### src/rtl/mem_arbiter_if.sv
// rtl/mem_arbiter_if.sv - cache-side and RAM-side signal bundle for mem_arbiter
interface mem_arbiter_if #(
  parameter int WORD_W = 32,
  parameter int ADDR_W = 32
);
  // instruction cache (read-only)
  logic              iREN;
  logic [ADDR_W-1:0] iaddr;
  logic              iwait;
  logic [WORD_W-1:0] iload;
  // data cache (read/write)
  logic              dREN;
  logic              dWEN;
  logic [ADDR_W-1:0] daddr;
  logic [WORD_W-1:0] dstore;
  logic              dwait;
  logic [WORD_W-1:0] dload;
  // RAM port
  logic              ramREN;
  logic              ramWEN;
  logic [ADDR_W-1:0] ramaddr;
  logic [WORD_W-1:0] ramstore;
  logic [WORD_W-1:0] ramload;
  logic [1:0]        ramstate;

  // arbiter view
  modport slave (
    input  iREN, iaddr, dREN, dWEN, daddr, dstore, ramload, ramstate,
    output iwait, iload, dwait, dload, ramREN, ramWEN, ramaddr, ramstore
  );

  // caches + RAM view
  modport master (
    output iREN, iaddr, dREN, dWEN, daddr, dstore, ramload, ramstate,
    input  iwait, iload, dwait, dload, ramREN, ramWEN, ramaddr, ramstore
  );
endinterface

### src/rtl/mem_arbiter.sv
// rtl/mem_arbiter.sv - single RAM port arbiter, dcache priority with bounded icache starvation
module mem_arbiter #(
  parameter int WORD_W      = 32,
  parameter int ADDR_W      = 32,
  parameter int MAX_DSTREAK = 4
) (
  input  logic          CLK,
  input  logic          nRST,
  mem_arbiter_if.slave  bus
);

  typedef enum logic [1:0] {
    IDLE = 2'd0,
    IGNT = 2'd1,
    DGNT = 2'd2
  } state_e;

  localparam logic [1:0] RAM_ACCESS = 2'd2;
  localparam logic [3:0] STREAK_MAX = 4'(MAX_DSTREAK);

  state_e            state_q, state_d;
  logic [3:0]        streak_q, streak_d;
  logic              d_req;
  logic              access;
  logic              icache_forced;
  logic [ADDR_W-1:0] addr_mux;
  logic [WORD_W-1:0] store_mux;
  logic              ren, wen, iwait_c, dwait_c;

  assign d_req         = bus.dREN | bus.dWEN;
  assign access        = (bus.ramstate == RAM_ACCESS);
  assign icache_forced = bus.iREN && (streak_q == STREAK_MAX);

  // load data is never registered: both caches see RAM data directly
  assign bus.iload    = bus.ramload;
  assign bus.dload    = bus.ramload;
  assign bus.ramREN   = ren;
  assign bus.ramWEN   = wen;
  assign bus.ramaddr  = addr_mux;
  assign bus.ramstore = store_mux;
  assign bus.iwait    = iwait_c;
  assign bus.dwait    = dwait_c;

  // grant decode: RAM controls, waits and next state/streak from current grant
  always_comb begin
    state_d   = state_q;
    streak_d  = streak_q;
    ren       = 1'b0;
    wen       = 1'b0;
    addr_mux  = '0;
    store_mux = '0;
    iwait_c   = 1'b1;
    dwait_c   = 1'b1;
    case (state_q)
      IDLE: begin
        if (d_req && !icache_forced) begin
          state_d = DGNT;
        end else if (bus.iREN) begin
          state_d = IGNT;
        end
      end
      IGNT: begin
        addr_mux = bus.iaddr;
        if (!bus.iREN) begin
          // requester walked away: drop the RAM request, keep streak
          state_d = IDLE;
        end else begin
          ren = 1'b1;
          if (access) begin
            iwait_c  = 1'b0;
            state_d  = IDLE;
            streak_d = 4'd0;
          end
        end
      end
      DGNT: begin
        addr_mux = bus.daddr;
        if (!d_req) begin
          state_d = IDLE;
        end else begin
          // a write wins when both dREN and dWEN are raised
          if (bus.dWEN) begin
            wen       = 1'b1;
            store_mux = bus.dstore;
          end else begin
            ren = 1'b1;
          end
          if (access) begin
            dwait_c = 1'b0;
            state_d = IDLE;
            if (!bus.iREN) begin
              streak_d = 4'd0;
            end else if (streak_q >= STREAK_MAX) begin
              streak_d = STREAK_MAX;
            end else begin
              streak_d = streak_q + 4'd1;
            end
          end
        end
      end
      default: state_d = IDLE;
    endcase
  end

  // grant state and starvation streak registers
  always_ff @(posedge CLK or negedge nRST) begin
    if (!nRST) begin
      state_q  <= IDLE;
      streak_q <= 4'd0;
    end else begin
      state_q  <= state_d;
      streak_q <= streak_d;
    end
  end

endmodule

### src/flat_wrapper.sv
// flat-port wrapper written by rule: the top's interface ports become plain ports
module mem_arbiter_flat 
#(
  parameter int WORD_W      = 32,
  parameter int ADDR_W      = 32,
  parameter int MAX_DSTREAK = 4
)
  (CLK, nRST, bus_iREN, bus_iaddr, bus_dREN, bus_dWEN, bus_daddr, bus_dstore, bus_ramload, bus_ramstate, bus_iwait, bus_iload, bus_dwait, bus_dload, bus_ramREN, bus_ramWEN, bus_ramaddr, bus_ramstore);
  mem_arbiter_if #(.WORD_W(WORD_W), .ADDR_W(ADDR_W)) bus_i ();
  input  logic CLK;
  input  logic nRST;
  input wire logic [$bits(bus_i.iREN)-1:0] bus_iREN;
  input wire logic [$bits(bus_i.iaddr)-1:0] bus_iaddr;
  input wire logic [$bits(bus_i.dREN)-1:0] bus_dREN;
  input wire logic [$bits(bus_i.dWEN)-1:0] bus_dWEN;
  input wire logic [$bits(bus_i.daddr)-1:0] bus_daddr;
  input wire logic [$bits(bus_i.dstore)-1:0] bus_dstore;
  input wire logic [$bits(bus_i.ramload)-1:0] bus_ramload;
  input wire logic [$bits(bus_i.ramstate)-1:0] bus_ramstate;
  output wire logic [$bits(bus_i.iwait)-1:0] bus_iwait;
  output wire logic [$bits(bus_i.iload)-1:0] bus_iload;
  output wire logic [$bits(bus_i.dwait)-1:0] bus_dwait;
  output wire logic [$bits(bus_i.dload)-1:0] bus_dload;
  output wire logic [$bits(bus_i.ramREN)-1:0] bus_ramREN;
  output wire logic [$bits(bus_i.ramWEN)-1:0] bus_ramWEN;
  output wire logic [$bits(bus_i.ramaddr)-1:0] bus_ramaddr;
  output wire logic [$bits(bus_i.ramstore)-1:0] bus_ramstore;
  assign bus_i.iREN = bus_iREN;
  assign bus_i.iaddr = bus_iaddr;
  assign bus_i.dREN = bus_dREN;
  assign bus_i.dWEN = bus_dWEN;
  assign bus_i.daddr = bus_daddr;
  assign bus_i.dstore = bus_dstore;
  assign bus_i.ramload = bus_ramload;
  assign bus_i.ramstate = bus_ramstate;
  assign bus_iwait = bus_i.iwait;
  assign bus_iload = bus_i.iload;
  assign bus_dwait = bus_i.dwait;
  assign bus_dload = bus_i.dload;
  assign bus_ramREN = bus_i.ramREN;
  assign bus_ramWEN = bus_i.ramWEN;
  assign bus_ramaddr = bus_i.ramaddr;
  assign bus_ramstore = bus_i.ramstore;
  mem_arbiter #(.WORD_W(WORD_W), .ADDR_W(ADDR_W), .MAX_DSTREAK(MAX_DSTREAK)) u_core (.CLK(CLK), .nRST(nRST), .bus(bus_i));
endmodule
### config.mk
export PLATFORM = asap7
export DESIGN_NAME = mem_arbiter_flat
export DESIGN_NICKNAME = d
export VERILOG_FILES = /design/src/rtl/mem_arbiter_if.sv /design/src/rtl/mem_arbiter.sv /design/src/flat_wrapper.sv
export SDC_FILE = /design/constraint.sdc
export NUM_CORES = 1
export LEC_CHECK = 0
export BUFFER_PORTS_ARGS = -buffer_cell BUFx4_ASAP7_75t_R
export CAP_MARGIN = 25
export CORE_MARGIN = 3
export CORE_UTILIZATION = 26
export CORNER = BC
export CTS_BUF_LIST = BUFx4_ASAP7_75t_R BUFx8_ASAP7_75t_R BUFx16f_ASAP7_75t_R
export DETAILED_ROUTE_END_ITERATION = 8
export GPL_TIMING_DRIVEN = 0
export PLACE_DENSITY_LB_ADDON = 0.05
export SLEW_MARGIN = 20
export SYNTH_ARGS = -nofsm -noshare
export SYNTH_HDL_FRONTEND = slang
export SYNTH_SLANG_ARGS = --single-unit
### constraint.sdc
# times in ps, capacitances in fF
create_clock -name CLK -period 150 [get_ports CLK]
set_input_delay 15 -clock CLK [delete_from_list [all_inputs] [get_ports CLK]]
set_output_delay 15 -clock CLK [all_outputs]
set_load 2 [all_outputs]
==> results of run 1 <==
==> per-stage QoR <==
step	TNS [ps]	area, µm²	instances	hold WS (ps)	worst slack (ps)
floorplan	0	18.0	183	-1.90	2.73
detailed placement	-1102	43.6	475	15.2	-24.1
global placement	-1026	43.6	475	15.1	-22.7
global route	-2305	51.3	496	4.37	-38.4
CTS	-1996	51.1	495	3.77	-33.0
finish	-2030	51.3	496	4.54	-34.3
==> registers in the layout, indices dropped and copies added (netlist names) <==
signal / flops
u_core.streak_q: 3
u_core.state_q: 2
==> critical path, cell delays in order, from the launching register on <==
cell and delay (ps):
DFFASRHQNx1 45, BUFx3 21, AND2x4 18, BUFx6f 16, AO22x2 20, BUFx6f 13
==> power breakdown <==
part / internal [mW] / total (mW) / switching (mW)
Clock: 0.0629 / 0.0840 / 0.0211
Combinational: 0.858 / 1.35 / 0.487
Sequential: 0.0590 / 0.0747 / 0.0157
==> Yosys cell counts (all sizes together) <==
| library cell | instances | share of area, % |
|---|---|---|
| BUF | 75 | 31 |
| AND5 | 1 | 1.6 |
| INV | 9 | 2.5 |
| NAND2 | 2 | 0.98 |
| AO22 | 33 | 24 |
| OR4 | 1 | 0.57 |
| AND2 | 35 | 17 |
| AO21 | 2 | 1.1 |
| TIEHI | 1 | 0.25 |
| AND3 | 4 | 2.0 |
| AO32 | 2 | 1.3 |
| OR2 | 2 | 0.98 |
| OA211 | 1 | 0.65 |
| AND4 | 2 | 1.3 |
| OA31 | 1 | 1.2 |
| DFFASRHQN | 5 | 11 |
| OA21 | 1 | 0.57 |
| AOI211 | 2 | 2.0 |
==> final cells by class <==
class                      instances  area, µm²
tap                               58       1.69
fill                             303       13.0
buffer                            74       6.01
sequential                         5       1.90
inverter                           9      0.496
multi-input combinational         91       12.3
timing repair buffer             250       28.3
tie                                5      0.219
clock buffer                       4      0.408
==> logic make-up after synthesis <==
group | count (synthesis) | synth area share (%)
buffers and inverters | 84 | 33.4
AO/OA/AOI/OAI | 42 | 31.2
other | 1 | 0.245
AND/OR/NAND/NOR | 47 | 24.6
flip-flops | 5 | 10.6
==> final timing paths <==
| path | cells after the start | from | end |
|---|---|---|---|
| max reg2reg | 6 | u_core.state_q[0] | u_core.streak_q[2] |
| max | 5 | u_core.state_q[1] | bus_ramaddr[1] |
| max in group asynchronous | 3 | nRST | u_core.streak_q[0] |
| min reg2reg | 2 | u_core.streak_q[2] | u_core.streak_q[2] |
| min in group CLK | 3 | bus_iREN | u_core.state_q[0] |
| min | 3 | nRST | u_core.state_q[1] |
==> repair_timing <==
action / 4_1_cts / 5_1_grt
endpoints found under the setup margin: 70 / 71
gates cloned: 8 / 0
resized for setup: 222 / 4
endpoints found under the hold margin: 5 / 0
pin swaps: 38 / 5
setup buffers: 7 / 2
hold buffers: 2 / 0
==> per-layer routing <==
metal	GRT usage, %	vias up	share of wire (%)
M3	14.3	312	35
M7	0	-	0
M6	0	0	0
M5	8.19	0	17
M1	-	1063	-
M4	13.4	166	27
M2	10.7	1213	21
==> flow_metrics.env, run 1 <==
export IMPL_cp_required_ps=135
export IMPL_yosysWarnings=1
export IMPL_reg2reg_slack_ps=-20
export IMPL_syn2layout_area_growth_pct=188
export IMPL_place_hpwl_mm=1.45
export IMPL_setup_violations=71
export IMPL_fp_coreArea_um2=64.3
export IMPL_die_area_um2=204
export IMPL_antenna_cells=0
export IMPL_max_cap_violations=0
export IMPL_fp_dieH_um=14.3
export IMPL_start_util_pct=27.7
export IMPL_grt_start_max_net_pins=11
export IMPL_rsz0062_at_grt="yes"
export IMPL_fin_nets=574
export IMPL_drt_first_pass_iters=4
export IMPL_grt_pass1_wl_mm=2.18
export IMPL_cts_tree="built"
export IMPL_overflow=0
export IMPL_seq_area_frac_synth_pct=10.6
export IMPL_slew_violations=0
export IMPL_final_cell_mix="BUFx4, BUFx6f, BUFx2"
export IMPL_clk_latency_ps=34
export IMPL_fin_ws_ps=-34.3
export IMPL_ys_ff_latch=5
export IMPL_critPathArrivalTime_ps=169
export IMPL_grt_use_total_pct=9.11
export IMPL_layout_drive_gt1_share_pct=94.1
export IMPL_path_class="reg2out"
export IMPL_start_kind="register"
export IMPL_finalCritPeriodShare_pct=123
export IMPL_num_io_pins=267
export IMPL_ys_types=22
export IMPL_cts_buffers_inserted=3
export IMPL_peakVddDrop_uv=6780
export IMPL_gp_congestion=0.541
export IMPL_clk_pin_slew_worst_paths_ps=8
export IMPL_synth_avg_cell_area_um2=0.0996
export IMPL_p_total_mw=1.50
export IMPL_avgViaCountPerCell=5.55
export IMPL_wl_per_cell_um=3.27
export IMPL_timing_fmax_ghz=5.43
export IMPL_die_w_um=14.3
export IMPL_postLayoutCoreUtil_pct=79.8
export IMPL_htreeDepth=1
export IMPL_hold_violations=0
export IMPL_p_per_area_nw_per_um2=29300
export IMPL_fin_worst_skew_ps=0.682
export IMPL_syn_cell_area_um2=17.8
export IMPL_violations="setup timing"
export IMPL_slew_headroom_pct=87.7
export IMPL_wirelength_mm=1.62
export IMPL_layout_commonest_cell="BUFx4"
export IMPL_cts_max_path_buffers=2
export IMPL_vias=2754
export IMPL_port_buffers=234
export IMPL_min_path_type="in2async"
export IMPL_total_leakage_power_nw=40.0
export IMPL_m2Wirelength_um=348
export IMPL_run_status="finished, violations left"
export IMPL_row_count=29
export IMPL_antenna_left=0
export IMPL_worst_pin_slew_ps=39.2
export IMPL_fin_crit_ps=184
export IMPL_syn_inst=179
export IMPL_end_kind="output port"
export IMPL_grt_pass1_vias=2794
export IMPL_crit_fanout=5
export IMPL_cts_sinks=5
export IMPL_routed_wl_m3_um=574
export IMPL_m4_length_um=432
export IMPL_clock_root_buffer="BUFx4"
export IMPL_drc=0
export IMPL_drtIter0Drc=53
No activity file was read; power rests on OpenSTA's default activity.
==> run 2, diff against run 1 <==
CELL_PAD_IN_SITES_DETAIL_PLACEMENT = 0   (was default)
CELL_PAD_IN_SITES_GLOBAL_PLACEMENT = 2   (was default)
CORE_UTILIZATION = 10   (was 26)
REMOVE_ABC_BUFFERS = 1   (was default)
==> flow_metrics.env, run 2 (synthesis results as in run 1) <==
export IMPL_run_status="finished, violations left"
export IMPL_violations="setup timing"
export IMPL_antenna_cells=0
export IMPL_m2Wirelength_um=473
export IMPL_cts_sinks=5
export IMPL_grt_pass1_vias=2168
export IMPL_final_cell_mix="BUFx4, BUFx6f, AND2x4"
export IMPL_swShare_pct=36.8
export IMPL_slew_headroom_pct=87.3
export IMPL_wl_per_cell_um=4.03
export IMPL_max_cap_violations=0
export IMPL_drt_first_pass_iters=3
export IMPL_fin_crit_ps=185
export IMPL_critPathArrivalTime_ps=170
export IMPL_num_io_pins=267
export IMPL_die_area_um2=375
export IMPL_hold_slack_ps=4.09
export IMPL_reg2reg_from="u_core.state_q[1]"
export IMPL_grt_use_total_pct=4.71
export IMPL_slew_violations=0
export IMPL_place_area_um2=32.6
export IMPL_power_internal_mw=0.872
export IMPL_fin_ws_ps=-35.3
export IMPL_worst_pin_slew_ps=40.6
export IMPL_top_regs="u_core.streak_q x3, u_core.state_q x2"
export IMPL_layout_commonest_cell="BUFx4"
export IMPL_fin_worst_skew_ps=0.651
export IMPL_finalCritPeriodShare_pct=124
export IMPL_start_util_pct=10.4
export IMPL_vias=2332
export IMPL_total_leakage_power_nw=31.1
export IMPL_rsz0062_at_grt="yes"
export IMPL_largest_register_ffs=3
export IMPL_grt_start_max_net_pins=18
export IMPL_die_w_um=19.4
export IMPL_wirelength_mm=1.63
export IMPL_clk_pin_slew_worst_paths_ps=8
export IMPL_m4_length_um=338
export IMPL_start_kind="register"
export IMPL_crit_fanout=8
export IMPL_timing_fmax_ghz=5.40
export IMPL_cts_max_path_buffers=2
export IMPL_clock_root_buffer="BUFx4"
export IMPL_min_path_type="in2async"
export IMPL_p_clk_share_pct=6.0
export IMPL_reg2regPathDepth=7
export IMPL_end_kind="output port"
export IMPL_drc=0
export IMPL_place_hpwl_mm=1.30
export IMPL_row_count=48
export IMPL_p_comb_share_pct=88.6
export IMPL_p_per_area_nw_per_um2=34000
export IMPL_setup_violations=72
export IMPL_power_switching_mw=0.508
export IMPL_cts_buffers_inserted=3
export IMPL_htreeDepth=1
export IMPL_cp_required_ps=135
export IMPL_fill_cells=790
export IMPL_path_class="reg2out"
export IMPL_clk_latency_ps=33
export IMPL_avgViaCountPerCell=5.76
export IMPL_power_frac_seq_pct=5.4
export IMPL_stdcell_area_um2=40.6
export IMPL_gp_congestion=0.519
export IMPL_layout_drive_gt1_share_pct=88.3
export IMPL_hold_violations=0
export IMPL_drtIter0Drc=29
export IMPL_grt_pass1_wl_mm=1.98
export IMPL_antenna_left=0
export IMPL_post_place_cells=374
export IMPL_routed_wl_m3_um=506
export IMPL_regMostFlops="u_core.streak_q"
export IMPL_fp_coreArea_um2=172
export IMPL_fp_dieH_um=19.4
export IMPL_r2r_end="u_core.streak_q[1]"
export IMPL_port_buffers=170
export IMPL_peakVddDrop_uv=4850
export IMPL_overflow=0
export IMPL_startpoint="u_core.state_q[0]"
export IMPL_final_cells=405
export IMPL_syn2layout_area_growth_pct=128
export IMPL_reg2reg_slack_ps=-31
export IMPL_cts_tree="built"
export IMPL_fin_nets=445
run 2: changes by cell type in the layout (fill, tap and decap cells not counted), sizes merged:
cell / change
AND3: +3
INV: +1
AND2: +7
BUF: -140
run 2: worst max path at each step:
stage	to	slack [ps]	cells after the start
after floorplan	bus_ramstore[0]	-37	3
after global placement	bus_ramstore[3]	-84	4
after detailed placement	bus_ramstore[16]	-81	4
after CTS	bus_iwait	-42	4
after global routing	bus_ramREN	-41	5
final	bus_ramaddr[16]	-35	5
run 2: critical path, stage by stage (launching register included):
cell and delay [ps]:
DFFASRHQNx1 41, BUFx3 19, BUFx6f 16, AND2x4 19, AO22x1 19, BUFx4 19
run 2: power groups by stage:
stage	Sequential [mW]	Combinational, mW	Clock (mW)
floorplan	0.0776	0.368	0
global placement	0.0821	0.853	0
detailed placement	0.0817	0.842	0
CTS	0.0787	0.990	0.0843
global route	0.0759	1.28	0.0863
finish	0.0739	1.22	0.0834
run 2: layer usage:
layer	global-route usage (%)	share of wire, %	vias up
M7	0	0	-
M6	1.81	3.9	8
M5	3.51	15	54
M4	5.94	21	194
M3	6.49	31	220
M2	7.05	29	1038
M1	-	-	818
run 2: through the flow:
| step | utilization, % | setup slack (ps) | power (mW) | TNS, ps |
|---|---|---|---|---|
| detailed placement | 19.0 | -81.1 | 0.923 | -3921 |
| finish | 23.6 | -35.3 | 1.38 | -2285 |
| global route | 23.6 | -40.9 | 1.45 | -2718 |
| floorplan | - | -37.1 | 0.446 | -1198 |
| global placement | 19.0 | -84.1 | 0.936 | -4082 |
| CTS | 20.8 | -42.0 | 1.15 | -2706 |
run 2: final cells by class:
cell class	count	area (µm²)	area share [%]
Inverter	9	0.496	1.22
Tap cell	96	2.80	6.90
Timing Repair inverter	1	0.0729	0.180
Tie cell	5	0.219	0.539
Sequential cell	5	1.90	4.67
Multi-Input combinational cell	101	13.9	34.2
Clock buffer	4	0.408	1.01
Timing Repair Buffer	184	20.8	51.3
run 2: timing repair:
item	in CTS	in global routing
gates cloned	7	6
pin swaps	7	40
hold buffers	2	0
endpoints found under the setup margin	71	71
gates resized for setup	41	125
endpoints found under the hold margin	5	0
setup buffers	9	3
==> run 3, diff against run 2 <==
SKIP_CTS_REPAIR_TIMING = 1   (was default)
clock period = 170 ps   (was 150 ps; I/O delays follow)
==> flow_metrics.env, run 3 (synthesis results as in run 1) <==
export IMPL_rsz0062_at_grt="yes"
export IMPL_regMostFlops="u_core.streak_q"
export IMPL_die_area_um2=375
export IMPL_die_w_um=19.4
export IMPL_end_kind="output port"
export IMPL_clk_latency_ps=33
export IMPL_syn2layout_area_growth_pct=127
export IMPL_pre_cts_slack_ps=-63.1
export IMPL_run_status="finished, violations left"
export IMPL_tns_ps=-1087
export IMPL_fin_worst_skew_ps=0.651
export IMPL_htreeDepth=1
export IMPL_stdcell_area_um2=40.4
export IMPL_post_place_cells=374
export IMPL_place_hpwl_mm=1.30
export IMPL_fin_crit_ps=189
export IMPL_row_count=48
export IMPL_grt_pass1_vias=2016
export IMPL_fin_nets=451
export IMPL_avgViaCountPerCell=5.66
export IMPL_critPathArrivalTime_ps=172
export IMPL_p_per_area_nw_per_um2=29700
export IMPL_wirelength_mm=1.65
export IMPL_hold_slack_ps=6.09
export IMPL_drt_first_pass_iters=2
export IMPL_min_path_type="in2async"
export IMPL_fp_dieH_um=19.4
export IMPL_setup_violations=71
export IMPL_slew_violations=0
export IMPL_cts_max_path_buffers=2
export IMPL_start_util_pct=10.4
export IMPL_wl_per_cell_um=4.02
export IMPL_violations="setup timing"
export IMPL_drc=0
export IMPL_layout_commonest_cell="BUFx4"
export IMPL_largest_register_ffs=3
export IMPL_cp_required_ps=153
export IMPL_path_class="reg2out"
export IMPL_drtIter0Drc=40
export IMPL_fin_ws_ps=-18.7
export IMPL_grt_use_total_pct=4.37
export IMPL_top_regs="u_core.streak_q x3, u_core.state_q x2"
export IMPL_clock_root_buffer="BUFx4"
export IMPL_num_io_pins=267
export IMPL_clk_pin_slew_worst_paths_ps=8
export IMPL_start_kind="register"
export IMPL_fp_coreArea_um2=172
export IMPL_gp_congestion=0.519
export IMPL_finalCritPeriodShare_pct=111
export IMPL_total_leakage_power_nw=30.6
export IMPL_final_cells=411
export IMPL_antenna_cells=0
export IMPL_vias=2326
export IMPL_port_buffers=170
export IMPL_cts_sinks=5
export IMPL_worst_pin_slew_ps=40.4
export IMPL_grt_pass1_wl_mm=1.84
export IMPL_max_cap_violations=0
export IMPL_place_area_um2=32.6
export IMPL_antenna_left=0
export IMPL_overflow=0
export IMPL_cts_tree="built"
export IMPL_layout_drive_gt1_share_pct=84.1
export IMPL_cts_buffers_inserted=3
export IMPL_slew_headroom_pct=87.4
export IMPL_peakVddDrop_uv=5120
export IMPL_grt_start_max_net_pins=34
export IMPL_reg2reg_from="u_core.state_q[1]"
export IMPL_startpoint="u_core.state_q[0]"
export IMPL_hold_violations=0
export IMPL_final_cell_mix="BUFx4, BUFx6f, AND2x4"
export IMPL_crit_fanout=8
export IMPL_timing_fmax_ghz=5.30
run 3: changes by cell type in the layout (fill, tap and decap cells not counted), moves of 3 or more:
cell	change
AND2x4	-3
BUFx6f	-12
AO22x2	-15
BUFx4f	-3
AO22x1	+15
BUFx4	+21
run 3: power by group:
group | leakage (nW) | switching, mW | total (mW) | internal (mW)
sequential | 0.529 | 0.0128 | 0.0649 | 0.0521
clock | 0.304 | 0.0181 | 0.0736 | 0.0555
combinational | 29.7 | 0.418 | 1.06 | 0.645
total | 30.6 | 0.449 | 1.20 | 0.753
run 3: final timing paths:
check                                      to  slack, ps  depth (start not counted)
max reg2reg                u_core.streak_q[1]         -9                          7
min in group CLK            u_core.state_q[0]          6                          3
min                        u_core.streak_q[0]          6                          3
max in group asynchronous   u_core.state_q[0]        153                          3
max                           bus_ramstore[6]        -19                          5
min reg2reg                u_core.streak_q[2]         56                          2
run 3: layer usage:
layer | vias up | global-route usage (%) | wire length [µm]
M1 | 829 | - | -
M5 | 56 | 3.74 | 261
M6 | 8 | 1.81 | 63
M4 | 197 | 6.09 | 354
M3 | 212 | 5.45 | 496
M2 | 1024 | 6.22 | 478
M7 | - | 0 | 0
run 3: per-stage QoR:
stage / power, mW / util (%)
2_1_floorplan: 0.394 / -
3_3_place_gp: 0.825 / 19.0
3_5_place_dp: 0.815 / 19.0
4_1_cts: 0.890 / 19.2
5_1_grt: 1.26 / 23.5
6_report: 1.20 / 23.5
run 3: critical path, stage by stage (launching register included):
cell and delay [ps]:
DFFASRHQNx1 45, BUFx6f 19, BUFx6f 14, AND3x4 24, AND2x2 16, BUFx4 18
run 3: cell type report:
class	count	area, µm²
tap	96	2.80
timing repair inverter	1	0.102
multi-input combinational	100	13.5
clock buffer	4	0.408
timing repair buffer	191	20.9
tie	5	0.219
sequential	5	1.90
fill	820	132
inverter	9	0.598
